This run uses the IHP SG13G2 PDK with a modified .lib file. The gates' delay, capacitance and power values were changed, so the results differ from those of the original IHP SG13G2. The other PDK files (.lef, .gds, wire RC) are unchanged.

==> src/rtl/blk_timing_pkg.sv <==
// blk_timing_pkg: shared block geometry, derived frame sizes and FSM state type
package blk_timing_pkg;
  localparam int HBLKS = 10;
  localparam int VBLKS = 10;
  localparam int HPX = 30;
  localparam int VPX = 30;
  localparam int ACT_W = HBLKS * HPX;
  localparam int ACT_H = VBLKS * VPX;
  localparam int PXS = HPX * VPX;
  localparam int WD_W = 24;
  typedef enum logic [1:0] {UNSYNC, RUN, DONE} state_e;
  function automatic int cnt_w(input int max);
    return max < 1 ? 1 : $clog2(max + 1);
  endfunction
endpackage

==> src/rtl/blk_timing_if.sv <==
// blk_timing_if: incoming video stream plus the delayed stream and save strobes
interface blk_timing_if;
  import blk_timing_pkg::*;
  logic de_i;
  logic vs_i;
  logic [WD_W-1:0] wd_i;
  logic de_o;
  logic [WD_W-1:0] wd_o;
  logic h_save_o;
  logic v_save_o;
  logic geom_err_o;
  modport master (output de_i, vs_i, wd_i, input de_o, wd_o, h_save_o, v_save_o, geom_err_o);
  modport slave (input de_i, vs_i, wd_i, output de_o, wd_o, h_save_o, v_save_o, geom_err_o);
endinterface

==> src/rtl/blk_timing_wrap_cnt.sv <==
// wrap_cnt: 0..MAX counter; clear and enable together restart the count from the new pixel
module wrap_cnt
  import blk_timing_pkg::*;
#(
  parameter int MAX = 1,
  localparam int W = cnt_w(MAX)
) (
  input  logic         clk_i,
  input  logic         rst_ni,
  input  logic         clear,
  input  logic         enable,
  output logic [W-1:0] value,
  output logic         last
);
  logic [W-1:0] base;
  assign base = clear ? '0 : value;
  assign last = value == W'(MAX);
  always_ff @(posedge clk_i or negedge rst_ni)
    if (!rst_ni) value <= '0;
    else value <= enable ? (base == W'(MAX) ? '0 : base + W'(1)) : base;
endmodule

==> src/rtl/blk_timing.sv <==
// blk_timing: tiles the active frame into blocks, emits h/v save strobes and flags bad geometry
module blk_timing
  import blk_timing_pkg::*;
#(
  parameter int HBLKS = blk_timing_pkg::HBLKS,
  parameter int VBLKS = blk_timing_pkg::VBLKS,
  parameter int HPX = blk_timing_pkg::HPX,
  parameter int VPX = blk_timing_pkg::VPX
) (
  input logic clk_i,
  input logic rst_ni,
  blk_timing_if.slave bus
);
  state_e state, state_d;
  logic vs_q, de_q, sat, h_q, v_q, err;
  logic [WD_W-1:0] wd_q;
  logic [cnt_w(HPX-1)-1:0] px_cnt;
  logic [cnt_w(HBLKS-1)-1:0] bc_cnt;
  logic [cnt_w(VPX-1)-1:0] ln_cnt;
  logic [cnt_w(VBLKS-1)-1:0] br_cnt;
  logic px_last, bc_last, ln_last, br_last;
  logic vs_rise, run, pix, line_end, restart, px_at_last, bc_at_last, sat_eff, hit, row_end, sat_d, err_d;
  // a pixel coinciding with the vs edge is pixel 0 of the new frame, so stale counter state is masked
  always_comb begin
    vs_rise = bus.vs_i & ~vs_q;
    run = state == RUN;
    pix = bus.de_i & (run | vs_rise);
    line_end = run & ~vs_rise & de_q & ~bus.de_i;
    restart = vs_rise | line_end;
    px_at_last = vs_rise ? (HPX == 1) : px_last;
    bc_at_last = vs_rise ? (HBLKS == 1) : bc_last;
    sat_eff = sat & ~vs_rise;
    hit = pix & px_at_last & ~sat_eff;
    row_end = line_end & ln_last;
    sat_d = (sat & ~restart) | (hit & bc_at_last);
    err_d = vs_rise ? run & ((ln_cnt != '0) | (br_cnt != '0))
          : err | (pix & sat_eff) | (line_end & ~sat) | (bus.de_i & (state == DONE));
    state_d = vs_rise ? RUN : (row_end & br_last) ? DONE : state;
  end
  wrap_cnt #(.MAX(HPX-1)) u_px (
    .clk_i, .rst_ni, .clear(restart), .enable(pix), .value(px_cnt), .last(px_last)
  );
  wrap_cnt #(.MAX(HBLKS-1)) u_bc (
    .clk_i, .rst_ni, .clear(restart), .enable(hit), .value(bc_cnt), .last(bc_last)
  );
  wrap_cnt #(.MAX(VPX-1)) u_ln (
    .clk_i, .rst_ni, .clear(vs_rise), .enable(line_end), .value(ln_cnt), .last(ln_last)
  );
  wrap_cnt #(.MAX(VBLKS-1)) u_br (
    .clk_i, .rst_ni, .clear(vs_rise), .enable(row_end), .value(br_cnt), .last(br_last)
  );
  always_ff @(posedge clk_i or negedge rst_ni)
    if (!rst_ni) begin
      state <= UNSYNC;
      vs_q <= 1'b0;
      de_q <= 1'b0;
      wd_q <= '0;
      sat <= 1'b0;
      h_q <= 1'b0;
      v_q <= 1'b0;
      err <= 1'b0;
    end else begin
      state <= state_d;
      vs_q <= bus.vs_i;
      de_q <= bus.de_i;
      wd_q <= bus.wd_i;
      sat <= sat_d;
      h_q <= hit;
      v_q <= row_end;
      err <= err_d;
    end
  assign bus.de_o = de_q;
  assign bus.wd_o = wd_q;
  assign bus.h_save_o = h_q;
  assign bus.v_save_o = v_q;
  assign bus.geom_err_o = err;
endmodule

==> src/flat_wrapper.sv <==
// flat-port wrapper written by rule: the top's interface ports become plain ports
module blk_timing_flat import blk_timing_pkg::*;
#(
  parameter int HBLKS = blk_timing_pkg::HBLKS,
  parameter int VBLKS = blk_timing_pkg::VBLKS,
  parameter int HPX = blk_timing_pkg::HPX,
  parameter int VPX = blk_timing_pkg::VPX
)
  (clk_i, rst_ni, bus_de_i, bus_vs_i, bus_wd_i, bus_de_o, bus_wd_o, bus_h_save_o, bus_v_save_o, bus_geom_err_o);
  blk_timing_if bus_i ();
  input logic clk_i;
  input logic rst_ni;
  input wire logic [$bits(bus_i.de_i)-1:0] bus_de_i;
  input wire logic [$bits(bus_i.vs_i)-1:0] bus_vs_i;
  input wire logic [$bits(bus_i.wd_i)-1:0] bus_wd_i;
  output wire logic [$bits(bus_i.de_o)-1:0] bus_de_o;
  output wire logic [$bits(bus_i.wd_o)-1:0] bus_wd_o;
  output wire logic [$bits(bus_i.h_save_o)-1:0] bus_h_save_o;
  output wire logic [$bits(bus_i.v_save_o)-1:0] bus_v_save_o;
  output wire logic [$bits(bus_i.geom_err_o)-1:0] bus_geom_err_o;
  assign bus_i.de_i = bus_de_i;
  assign bus_i.vs_i = bus_vs_i;
  assign bus_i.wd_i = bus_wd_i;
  assign bus_de_o = bus_i.de_o;
  assign bus_wd_o = bus_i.wd_o;
  assign bus_h_save_o = bus_i.h_save_o;
  assign bus_v_save_o = bus_i.v_save_o;
  assign bus_geom_err_o = bus_i.geom_err_o;
  blk_timing #(.HBLKS(HBLKS), .VBLKS(VBLKS), .HPX(HPX), .VPX(VPX)) u_core (.clk_i(clk_i), .rst_ni(rst_ni), .bus(bus_i));
endmodule
==> config.mk <==
export PLATFORM = ihp-sg13g2
export DESIGN_NAME = blk_timing_flat
export DESIGN_NICKNAME = d
export VERILOG_FILES = /design/src/rtl/blk_timing_pkg.sv /design/src/rtl/blk_timing_if.sv /design/src/rtl/blk_timing_wrap_cnt.sv /design/src/rtl/blk_timing.sv /design/src/flat_wrapper.sv
export SDC_FILE = /design/constraint.sdc
export NUM_CORES = 1
export LEC_CHECK = 0
export CAP_MARGIN = 20
export CORE_MARGIN = 20
export CORE_UTILIZATION = 48
export CTS_BUF_LIST = sg13g2_buf_16
export DETAILED_ROUTE_END_ITERATION = 16
export DONT_BUFFER_PORTS = 1
export LIB_FILES = /design/modified/sg13g2_stdcell_typ_1p20V_25C.lib
export PLACE_DENSITY = 0.66
export SLEW_MARGIN = 20
export SYNTH_ARGS = -nofsm -noshare
export SYNTH_HDL_FRONTEND = slang
export SYNTH_SLANG_ARGS = --single-unit
==> constraint.sdc <==
create_clock -name clk_i -period 5.2 [get_ports clk_i]
set_clock_uncertainty 0.2 [all_clocks]
set_input_delay 0.52 -clock clk_i [delete_from_list [all_inputs] [get_ports clk_i]]
set_output_delay 0.52 -clock clk_i [all_outputs]
set_load 0.03 [all_outputs]
==> ihp-sg13g2_excerpts/config.mk <==
# From ihp-sg13g2/config.mk (excerpt)
# The design's config.mk overrides what is set with ?=.
export DONT_USE_CELLS += \
sg13g2_lgcp_1 \
sg13g2_sighold \
sg13g2_slgcp_1 \
sg13g2_dfrbp_2
export IO_PLACER_V ?= Metal2
export IO_PLACER_H ?= Metal3
export CORE_MARGIN ?= 17.5
export PLACE_DENSITY ?= 0.65
export MIN_ROUTING_LAYER    ?= Metal2
export MAX_ROUTING_LAYER    ?= Metal5
==> ihp-sg13g2_excerpts/tech.lef <==
# From ihp-sg13g2/lef/sg13g2_tech.lef (excerpt)
LAYER Metal2
  TYPE ROUTING ;
  DIRECTION VERTICAL ;
  PITCH 0.48 ;
  WIDTH 0.20 ;
END Metal2
LAYER Metal3
  TYPE ROUTING ;
  DIRECTION HORIZONTAL ;
  PITCH 0.42 ;
  WIDTH 0.20 ;
END Metal3
LAYER Metal4
  TYPE ROUTING ;
  DIRECTION VERTICAL ;
  PITCH 0.48 ;
  WIDTH 0.20 ;
END Metal4
LAYER Metal5
  TYPE ROUTING ;
  DIRECTION HORIZONTAL ;
  PITCH 0.42 ;
  WIDTH 0.20 ;
END Metal5
# From ihp-sg13g2/lef/sg13g2_stdcell.lef (excerpt)
SITE CoreSite
  CLASS CORE ;
  SIZE 0.48 BY 3.78 ;
END CoreSite
==> ihp-sg13g2_excerpts/setRC.tcl <==
# From ihp-sg13g2/setRC.tcl (excerpt)
# kohm/um and pF/um, for estimates until the routed wires are extracted.
set_layer_rc -layer Metal2 -resistance 2.53519E-03 -capacitance 1.69121E-04
set_layer_rc -layer Metal3 -resistance 1.54329E-03 -capacitance 1.82832E-04
set_layer_rc -layer Metal4 -resistance 6.31424E-04 -capacitance 1.66454E-04
set_layer_rc -layer Metal5 -resistance 6.84051E-04 -capacitance 8.57431E-05
set_wire_rc -signal -resistance 2.07259E-03 -capacitance 1.73072E-04
set_wire_rc -clock -resistance 2.48603E-03 -capacitance 1.44812E-04
==> ihp-sg13g2_excerpts/modified/cells.lib <==
/* Modified .lib (not the original IHP SG13G2 values) */
/* Excerpt of the modified library that the flow read. Cells: for some kinds of gate, the type with
   the most instances after synthesis. It also covers part of the worst setup path after layout.
   Delay tables are given for some arcs of that path, cut to the rows and columns near its slews and
   loads. Where several tables fit an arc's edges, the slowest sets its delay; tables that set no
   delay on this path are left out. The other tables are samples, cut to their first index points.
   Everything else is left out. */
/* /design/modified/sg13g2_stdcell_typ_1p20V_25C.lib (modified) */
library (sg13g2_stdcell_typ_1p20V_25C) {
  delay_model : table_lookup;
  capacitive_load_unit (1,pf);
  leakage_power_unit : "1pW";
  time_unit : "1ns";
  voltage_unit : "1V";
  nom_voltage : 1.2;
  power_lut_template (POWER_7x7ds1) {
    variable_1 : input_transition_time;
    variable_2 : total_output_net_capacitance;
  }
  lu_table_template (TIMING_DELAY_7x7ds1) {
    variable_1 : input_net_transition;
    variable_2 : total_output_net_capacitance;
  }
  power_lut_template (passive_POWER_7x1ds1) {
    variable_1 : input_transition_time;
  }
  cell (sg13g2_a21oi_1) {
    area : 9.072;
    cell_leakage_power : 290.772;
    pin (Y) {
      direction : "output";
      function : "!((A1*A2)+B1)";
      timing () {
        related_pin : "A1";
        timing_sense : negative_unate;
        timing_type : combinational;
        cell_rise (TIMING_DELAY_7x7ds1) {
          index_1 ("0.0186, 0.0966");
          index_2 ("0.001, 0.0234, 0.039");
          values ( \
            "0.0661434, 0.251971, 0.378918", \
            "0.102433, 0.297738, 0.425283" \
          );
        }
      }
    }
    pin (A1) {
      direction : "input";
      capacitance : 0.00418935;
    }
    pin (A2) {
      direction : "input";
      capacitance : 0.00423879;
    }
    pin (B1) {
      direction : "input";
      capacitance : 0.00400082;
    }
  }
  cell (sg13g2_and2_1) {
    area : 9.072;
    cell_leakage_power : 174.765;
    pin (X) {
      direction : "output";
      function : "(A*B)";
    }
    pin (A) {
      direction : "input";
      capacitance : 0.00355958;
    }
    pin (B) {
      direction : "input";
      capacitance : 0.00355057;
    }
  }
  cell (sg13g2_and4_1) {
    area : 14.5152;
    pin (X) {
      direction : "output";
      function : "(A*B*C*D)";
      timing () {
        related_pin : "D";
        timing_sense : positive_unate;
        timing_type : combinational;
        cell_rise (TIMING_DELAY_7x7ds1) {
          index_1 ("0.3294, 0.6408");
          index_2 ("0.0234, 0.039");
          values ( \
            "0.361898, 0.416397", \
            "0.42324, 0.479124" \
          );
        }
      }
    }
    pin (A) {
      direction : "input";
      capacitance : 0.00331768;
    }
    pin (B) {
      direction : "input";
      capacitance : 0.00349411;
    }
    pin (C) {
      direction : "input";
      capacitance : 0.00348767;
    }
    pin (D) {
      direction : "input";
      capacitance : 0.00349881;
    }
  }
  cell (sg13g2_buf_1) {
    area : 7.2576;
    cell_leakage_power : 266.967;
    pin (X) {
      direction : "output";
      function : "A";
      timing () {
        related_pin : "A";
        timing_sense : positive_unate;
        timing_type : combinational;
        cell_rise (TIMING_DELAY_7x7ds1) {
          index_1 ("0.174, 0.3294");
          index_2 ("0.039, 0.0648, 0.108");
          values ( \
            "0.267929, 0.357849, 0.508065", \
            "0.307732, 0.397246, 0.547286" \
          );
        }
      }
    }
    pin (A) {
      direction : "input";
      capacitance : 0.00235393;
    }
  }
  cell (sg13g2_dfrbpq_1) {
    area : 48.9888;
    cell_leakage_power : 934.244;
    pin (Q) {
      direction : "output";
      function : "IQ";
      timing () {
        related_pin : "CLK";
        timing_sense : non_unate;
        timing_type : rising_edge;
        cell_rise (TIMING_DELAY_7x7ds1) {
          index_1 ("0.0186, 0.0966");
          index_2 ("0.039, 0.0648");
          values ( \
            "0.402605, 0.511848", \
            "0.460764, 0.569462" \
          );
        }
      }
    }
    pin (CLK) {
      direction : "input";
      capacitance : 0.0034898;
      internal_power () {
        rise_power (passive_POWER_7x1ds1) {
          index_1 ("0.0186, 0.0966");
          values ( \
            "0.0104945, 0.0101275" \
          );
        }
      }
    }
    pin (D) {
      direction : "input";
      capacitance : 0.00178872;
    }
    pin (RESET_B) {
      direction : "input";
      capacitance : 0.00640919;
    }
    ff (IQ,IQN) {
      clear : "RESET_B'";
      clocked_on : "CLK";
      next_state : "D";
    }
  }
  cell (sg13g2_inv_1) {
    area : 5.4432;
    cell_leakage_power : 153.098;
    pin (Y) {
      direction : "output";
      function : "!(A)";
      timing () {
        related_pin : "A";
        timing_sense : negative_unate;
        timing_type : combinational;
        cell_rise (TIMING_DELAY_7x7ds1) {
          index_1 ("0.0186, 0.0966");
          index_2 ("0.001, 0.0234, 0.039");
          values ( \
            "0.0213873, 0.0882928, 0.133262", \
            "0.0414267, 0.132474, 0.179236" \
          );
        }
      }
    }
    pin (A) {
      direction : "input";
      capacitance : 0.0030395;
    }
  }
  cell (sg13g2_mux2_1) {
    area : 18.144;
    cell_leakage_power : 470.507;
    pin (X) {
      direction : "output";
      function : "(!S*A0)+(S*A1)";
      timing () {
        related_pin : "A0";
        timing_sense : positive_unate;
        timing_type : combinational;
        cell_rise (TIMING_DELAY_7x7ds1) {
          index_1 ("0.0186, 0.0966");
          index_2 ("0.001, 0.0234, 0.039");
          values ( \
            "0.109645, 0.207655, 0.269261", \
            "0.158932, 0.257404, 0.319144" \
          );
        }
      }
    }
    pin (A0) {
      direction : "input";
      capacitance : 0.0035591;
    }
    pin (A1) {
      direction : "input";
      capacitance : 0.0036923;
    }
    pin (S) {
      direction : "input";
      capacitance : 0.0064644;
    }
  }
  cell (sg13g2_nand3_1) {
    area : 9.072;
    cell_leakage_power : 200.525;
    pin (Y) {
      direction : "output";
      function : "!(A*B*C)";
      timing () {
        related_pin : "B";
        timing_sense : negative_unate;
        timing_type : combinational;
        cell_fall (TIMING_DELAY_7x7ds1) {
          index_1 ("0.174, 0.3294");
          index_2 ("0.001, 0.0234");
          values ( \
            "0.123439, 0.325902", \
            "0.153014, 0.394915" \
          );
        }
      }
      internal_power () {
        related_pin : "C";
        rise_power (POWER_7x7ds1) {
          index_1 ("0.0186, 0.0966");
          index_2 ("0.001, 0.0234, 0.039");
          values ( \
            "0.00270091, 0.0027146, 0.0026691", \
            "0.00245709, 0.00259207, 0.00258541" \
          );
        }
      }
    }
    pin (A) {
      direction : "input";
      capacitance : 0.00336933;
    }
    pin (B) {
      direction : "input";
      capacitance : 0.0035211;
    }
    pin (C) {
      direction : "input";
      capacitance : 0.00348563;
    }
  }
  cell (sg13g2_nor2_1) {
    area : 7.2576;
    cell_leakage_power : 151.75;
    pin (Y) {
      direction : "output";
      function : "!(A+B)";
    }
    pin (A) {
      direction : "input";
      capacitance : 0.00304068;
    }
    pin (B) {
      direction : "input";
      capacitance : 0.00291906;
    }
  }
  cell (sg13g2_nor2b_1) {
    area : 9.072;
    pin (Y) {
      direction : "output";
      function : "!(A+!B_N)";
      timing () {
        related_pin : "B_N";
        timing_sense : positive_unate;
        timing_type : combinational;
        cell_rise (TIMING_DELAY_7x7ds1) {
          index_1 ("0.0966, 0.174, 0.3294, 0.6408");
          index_2 ("0.001, 0.0234, 0.039");
          values ( \
            "0.202424, 0.455011, 0.627948", \
            "0.243819, 0.496754, 0.669627", \
            "0.302707, 0.557171, 0.730447", \
            "0.383382, 0.643836, 0.816407" \
          );
        }
      }
    }
    pin (A) {
      direction : "input";
      capacitance : 0.00292348;
    }
    pin (B_N) {
      direction : "input";
      capacitance : 0.00226593;
    }
  }
  cell (sg13g2_o21ai_1) {
    area : 9.072;
    cell_leakage_power : 163.366;
    pin (Y) {
      direction : "output";
      function : "!((A1+A2)*B1)";
      timing () {
        related_pin : "A1";
        timing_sense : negative_unate;
        timing_type : combinational;
        cell_rise (TIMING_DELAY_7x7ds1) {
          index_1 ("0.0186, 0.0966");
          index_2 ("0.001, 0.0234");
          values ( \
            "0.118978, 0.398056", \
            "0.16972, 0.455737" \
          );
        }
      }
      internal_power () {
        related_pin : "B1";
        rise_power (POWER_7x7ds1) {
          index_1 ("0.0186, 0.0966, 0.174");
          index_2 ("0.001, 0.0234");
          values ( \
            "0.00267552, 0.00348686", \
            "0.00243322, 0.00311398", \
            "0.00266747, 0.00288545" \
          );
        }
      }
    }
    pin (A1) {
      direction : "input";
      capacitance : 0.00370871;
    }
    pin (A2) {
      direction : "input";
      capacitance : 0.00367466;
    }
    pin (B1) {
      direction : "input";
      capacitance : 0.00353059;
    }
  }
  cell (sg13g2_or4_1) {
    area : 14.5152;
    cell_leakage_power : 152.654;
    pin (X) {
      direction : "output";
      function : "(A+B+C+D)";
      timing () {
        related_pin : "A";
        timing_sense : positive_unate;
        timing_type : combinational;
        cell_rise (TIMING_DELAY_7x7ds1) {
          index_1 ("0.0186, 0.0966");
          index_2 ("0.001, 0.0234, 0.039");
          values ( \
            "0.097272, 0.197555, 0.261181", \
            "0.159307, 0.25937, 0.323018" \
          );
        }
      }
    }
    pin (A) {
      direction : "input";
      capacitance : 0.00341596;
    }
    pin (B) {
      direction : "input";
      capacitance : 0.00329624;
    }
    pin (C) {
      direction : "input";
      capacitance : 0.00325299;
    }
    pin (D) {
      direction : "input";
      capacitance : 0.00314462;
    }
  }
  cell (sg13g2_xnor2_1) {
    area : 14.5152;
    cell_leakage_power : 354.476;
    pin (Y) {
      direction : "output";
      function : "!(A^B)";
    }
    pin (A) {
      direction : "input";
      capacitance : 0.00618397;
    }
    pin (B) {
      direction : "input";
      capacitance : 0.00559714;
    }
  }
  cell (sg13g2_xor2_1) {
    area : 14.5152;
    pin (X) {
      direction : "output";
      function : "(A^B)";
      timing () {
        related_pin : "A";
        timing_sense : positive_unate;
        timing_type : combinational;
        when : "!B";
        cell_fall (TIMING_DELAY_7x7ds1) {
          index_1 ("0.0966, 0.174");
          index_2 ("0.001, 0.0234, 0.039");
          values ( \
            "0.148059, 0.227494, 0.272693", \
            "0.172749, 0.254385, 0.299895" \
          );
        }
      }
    }
    pin (A) {
      direction : "input";
      capacitance : 0.0063198;
    }
    pin (B) {
      direction : "input";
      capacitance : 0.00564917;
    }
  }
}
# results with the modified .lib
Word-level counts from Yosys, hierarchy flattened
Cells that the tools add are included.

Output and inout port bits: 28. Flip-flop bits (word level): 50. Input bits: 28. Logic and storage cells: 75.

$add $sub $neg: 4. Equality and inequality tests: 10. Reductions and logical operators: 3. Muxes and demuxes: 17. Bitwise gates (word level): 29.

Operators with widths (number): 2-to-1 mux 5 bit (6); 2-to-1 mux 4 bit (6); equality test 5 bit (second input constant) (4); AND 1 bit (16); equality test 4 bit (second input constant) (4); adder 5 x 1 -> 5 bit (second input constant) (2); adder 4 x 1 -> 4 bit (second input constant) (2); bitwise OR 1 bit (7); inverter 1 bit (6); nonzero test 5 bit (1); 2-to-1 mux 2 bit (2); nonzero test 4 bit (1); 2-to-1 mux 1 bit (3); equality test 2 x 1 -> 1 bit (second input constant) (1); equality test 2 bit (second input constant) (1); nonzero test 2 bit (1).

Longest topological paths before layout
Depth after elaboration: 11. Mapped depth: 7. Mapped depth without buffers: 4.

Modules after synthesis
From an unflattened synthesis, not the netlist that was laid out.

Cells, all modules: 170. Area total of the unflattened synthesis: 3652.4 µm².

Modules (own cells, without submodules): blk_timing (times used 1, area an instance 1870.6 µm², cells each 60, sequential area each 1567.6 µm²); wrap_cnt at u_core.u_ln ... (times used 2, area an instance 489.9 µm², cells each 30, sequential area each 244.9 µm²); wrap_cnt at u_core.u_bc ... (times used 2, area an instance 401.0 µm², cells each 25, sequential area each 196.0 µm²).

Least setup slack after synthesis
Ideal clock, no wire load.

Path kind: reg-to-reg. Start point: register u_core.de_q, in the netlist u_core.bus.de_o. End point: register u_core.u_ln.value[3]. Setup time: 0.232 ns. Arrival time: 1.768 ns. Buffers on the path: 2. Clock period less this slack: 2.200 ns. Cell stages (with the launch flop): 7. Path slack: 3.000 ns. Required time: 4.768 ns. Cell sequence: dfrbpq_1 > nor2b_1 > and4_1 > buf_1 > buf_2 > nand3_1 > a221oi_1.

Cells in the longest elaborated chain, start to end: 3.

Ends and longest elaborated chain: from (decl) (line blk_timing.sv:15) `logic vs_q, de_q, sat, h_q, v_q, err;`; from (signal assigned) (line blk_timing.sv:65) `de_q <= bus.de_i;`; AND 1 bit (2 in a row) (line blk_timing.sv:28) `line_end = run & ~vs_rise & de_q & ~bus.de_i;`; 2-to-1 mux 5 bit (line blk_timing_wrap_cnt.sv:20) `else value <= enable ? (base == W'(MAX) ? '0 : base + W'(1)) : base;`; to (signal assigned) (line blk_timing_wrap_cnt.sv:20); to (decl) (line blk_timing_wrap_cnt.sv:12) `output logic [W-1:0] value,`.

Every way passes these cells. A chain may end at the register's enable or synchronous reset.

Final worst setup path
Start point: register u_core.de_q, in the netlist u_core.bus.de_o. End point: register u_core.u_br.value[2].

Cells in the longest elaborated chain, start to end: 4.

Ends and longest elaborated chain: AND 1 bit (2 in a row) (line blk_timing.sv:28); AND 1 bit (line blk_timing.sv:34) `row_end = line_end & ln_last;`; 2-to-1 mux 4 bit (line blk_timing_wrap_cnt.sv:20); to (signal assigned) (line blk_timing_wrap_cnt.sv:20); to (decl) (line blk_timing_wrap_cnt.sv:12).

Every way passes these cells.

Use of the excerpt's cells after synthesis
Instances and area: dfrbpq_1 (number 50, area of all instances 2449.4 µm²); nand3_1 (number 13, area of all instances 117.9 µm²); inv_1 (number 12, area of all instances 65.3 µm²); o21ai_1 (number 10, area of all instances 90.7 µm²); nor2_1 (number 10, area of all instances 72.6 µm²); a21oi_1 (number 8, area of all instances 72.6 µm²); and2_1 (number 8, area of all instances 72.6 µm²); nor2b_1 (number 5, area of all instances 45.4 µm²); buf_1 (number 5, area of all instances 36.3 µm²); mux2_1 (number 4, area of all instances 72.6 µm²); and4_1 (number 3, area of all instances 43.5 µm²); xnor2_1 (number 2, area of all instances 29.0 µm²); or4_1 (number 1, area of all instances 14.5 µm²); xor2_1 (number 1, area of all instances 14.5 µm²); types not in the excerpt (14) (number 45, area of all instances 491.7 µm²); all cells (number 177, area of all instances 3688.7 µm²).

Slew, load and delay along the final worst setup path
Loads are pin plus wire capacitance. Wire resistance can move a delay away from a plain table lookup.

Path kind: reg-to-reg. Clock arrival at the launching flip-flop: 0.2067 ns.

Arc by arc: dfrbpq_1 (arc CLK->Q, transitions rise->rise, input wire delay 0.0000 ns, input slew 0.0323 ns, load capacitance 0.0427 pF, arc delay 0.4279 ns, output arrival 0.6346 ns); nor2b_1 (arc B_N->Y, transitions rise->rise, input wire delay 0.0002 ns, input slew 0.2702 ns, load capacitance 0.0216 pF, arc delay 0.5134 ns, output arrival 1.1482 ns); and4_1 (arc D->X, transitions rise->rise, input wire delay 0.0002 ns, input slew 0.3661 ns, load capacitance 0.0383 pF, arc delay 0.4210 ns, output arrival 1.5693 ns); buf_1 (arc A->X, transitions rise->rise, input wire delay 0.0006 ns, input slew 0.2037 ns, load capacitance 0.0397 pF, arc delay 0.2777 ns, output arrival 1.8476 ns); nand3_1 (arc B->Y, transitions rise->fall, input wire delay 0.0003 ns, input slew 0.2091 ns, load capacitance 0.0065 pF, arc delay 0.1820 ns, output arrival 2.0299 ns); xor2_1 (arc A->X, transitions fall->fall, input wire delay 0.0000 ns, input slew 0.1651 ns, load capacitance 0.0058 pF, arc delay 0.1872 ns, output arrival 2.2172 ns).

Arrival time: 2.2172 ns. Required time: 5.0059 ns. Path slack: 2.7887 ns.

# results with the modified .lib
==> impl_results.md <==
* CP startpoint kind: flip-flop
* Initial Util at 0.508
* Number of synthesized register bits at 50
* Layout Cells excl Fill at 191
* Vias at 1289
* Drt pass-1 iters at 4
* Io pins at 56
* Global-route wire length before repair at 8770 µm
* Total track usage at 0.0489
* Final net count at 215
* Yosys top cell by area: dfrbpq_1
* Ys Warns at 1
* Tmin final at 2.41 ns
* Worst EP arrival at 2.22 ns
* Sequential-to-total area share from yosys stat at 0.664
* CTS max path bufs at 2
* TritonCTS Buffers at 9
* RR Startpoint: u_core.bus.de_o
* CTS tree: built
* Final WL at 5750 µm
* Final hold violations at 0
* Setup repair bufs after CTS at 0
* Leak Pwr at 360 nW
* Max-fanout violation count at 0
* Hold Path End: u_core.bus.wd_o[11]
* RSZ-0062 raised after global routing: no
* CP Max Fanout at 8
* Final Cell Area at 0.00410 mm²
* Post-route ant nets at 0
* Total Power at 1.06 mW
* Share of post-route cells with drive strength above 1 at 0.0628
* Worst skew pair latency at 0.21 ns
* Gpl congestion at 0.486
* CP required at 5.01 ns
* Final HPWL from detailed placement at 4370 µm
* Placed cells at 176
* Tap cells at 0
* Syn_area_per_cell at 20.8 µm²
* Vias per cell at 6.75
* Fmax at 415 MHz
* Total grt overflow at 0
* Fillers at 347
* Vias in the first global route at 1275
* Synth cell count leaders: dfrbpq_1 (50), nand3_1 (13), inv_1 (12)
* Synth Net Count at 205
* Final TNS setup at 0 ns
* Port bufs at 0
* Slew Limit Fails at 0
* Post-CTS Hold Buffers at 0
* Top cells by area, synth: dfrbpq_1 (66%), nand3_1 (3.2%), nand4_1 (2.7%)
* Crit Path Category: reg2reg
* Core box area at 0.00726 mm²
* CP Capture Type: flip-flop
* Rows at 22
* Ys flop type: dfrbpq_1
* Final setup viols at 0
* Layout Area Growth over Synthesis at 11.2%
* Die Wd at 128 µm
* Worst-margin pin slew at 0.628 ns
* Synthesized cell area at 0.00369 mm²
* Hold WS at 0.150 ns
* Final worst slack at 2.79 ns
* Clock sinks at 50
* Crit-path slowest cell: nor2b_1
* Peak supply drop at 2030 µV
* RR Endpoint: u_core.u_br.value[2]
* Cells resized by post-CTS repair at 0
* Power Dens Cells at 258 mW/mm²
* Distinct cells, synth at 28
* Max Cap Violations at 0
* HP Start: bus_wd_i[11]
* Initial DRC Count at 64
* Status: finished, final reports clean
* Share of Yosys cell area claimed by the top area cell type at 0.664
* Setup WS pre-CTS at 2.81 ns
* Drc violations at 0
* Largest net degree at the start of global routing at 51
* ANT cells at 0
* Hold path depth at 0
* FF-to-FF setup slack at 2.79 ns
* Placed Area at 0.00366 mm²
* Fin crit share at 0.464
* Die area at 0.0163 mm²
* Final core occ at 0.565
* Post-detailed-route wirelength per cell at 30.1 µm
* CTS root buf: buf_16
* R2R depth at 5
* Top-count cell post-synth: dfrbpq_1
* Reg clk slew, reported paths at 0.03 ns
* CP peak stage delay at 0.51 ns
* Worst min path class: in2reg
* Die height at 128 µm
* H-tree depth at 3
* Initial antenna violation count at 0
* Synth Instances at 177
* Max_slew headroom at 0.749
* Crit path cell chain: nor2b_1, and4_1, buf_1, nand3_1, xor2_1
==> cell families after synthesis <==
family / Yosys count / synth area share
AOI/OAI and AO/OA: 26 / 0.0733
xor gates and xnor gates: 3 / 0.0118
buffers and inverters: 20 / 0.0389
DFF: 50 / 0.664
muxes: 4 / 0.0197
and+or+nand+nor: 74 / 0.192
==> layout make-up <==
| type | count | area [µm²] | area share |
|---|---|---|---|
| flip-flops and latches | 50 | 2450 | 0.597 |
| multi-input cells | 107 | 1100 | 0.267 |
| clock buffers | 9 | 408 | 0.0995 |
| inverters | 12 | 65.3 | 0.0159 |
| repair buffers | 7 | 50.8 | 0.0124 |
| clock inverters | 6 | 32.7 | 0.00796 |
==> cell usage in the layout (no fill, tap or decap) <==
cell type / count
nor3_1: 5
nor2b_2: 1
nor2_1: 10
xor2_1: 1
and3_1: 1
nor2b_1: 5
o21ai_1: 10
nand4_1: 9
a221oi_1: 3
a21oi_1: 8
and4_1: 3
nand2b_1: 2
buf_16: 9
xnor2_1: 2
nand2_1: 10
inv_1: 18
nand3_1: 13
buf_1: 7
dfrbpq_1: 50
or4_1: 1
nor4_2: 1
mux2_1: 4
nor3_2: 1
nand3b_1: 1
and2_1: 8
a21o_1: 5
nor4_1: 3
==> sequential cells by signal, indices dropped and copies added, names as in the netlist <==
| register | flops |
|---|---|
| u_core.bus.wd_o | 24 |
| u_core.bus.h_save_o | 1 |
| u_core.bus.geom_err_o | 1 |
| u_core.u_px.value | 5 |
| u_core.bus.de_o | 1 |
| u_core.u_bc.value | 4 |
| u_core.sat | 1 |
| u_core.state | 2 |
| u_core.bus.v_save_o | 1 |
| u_core.vs_q | 1 |
| u_core.u_br.value | 4 |
| u_core.u_ln.value | 5 |
==> routing by layer <==
metal,part of all wire,wire (µm),global-route usage,vias to the layer above
Metal3,0.54,3120,0.0873,18
Metal4,0.010,58,0,0
Metal1,-,-,-,680
Metal5,0,0,0,-
Metal2,0.45,2570,0.111,591
==> worst max path at each step <==
stage	end	startpoint	slack [ns]	depth (start not counted)
after floorplan	u_core.u_ln.value[3]	u_core.bus.de_o	3.00	6
after global placement	u_core.u_br.value[3]	u_core.bus.de_o	2.86	5
after detailed placement	u_core.u_br.value[2]	u_core.bus.de_o	2.81	5
after CTS	u_core.u_br.value[2]	u_core.bus.de_o	2.79	5
after global routing	u_core.u_br.value[2]	u_core.bus.de_o	2.66	5
final	u_core.u_br.value[2]	u_core.bus.de_o	2.79	5
==> worst max-delay path: cells and delay by family (launching register included) <==
family	cells	cell delay [ns]
buf+inv	1	0.28
flops	1	0.43
xor+xnor	1	0.19
simple gates	3	1.11
==> where the power goes <==
part | internal [mW] | switching [mW]
registers | 0.507 | 0.0208
clock network | 0.381 | 0.123
logic | 0.0117 | 0.0142
(Power assumes the default switching activity.)
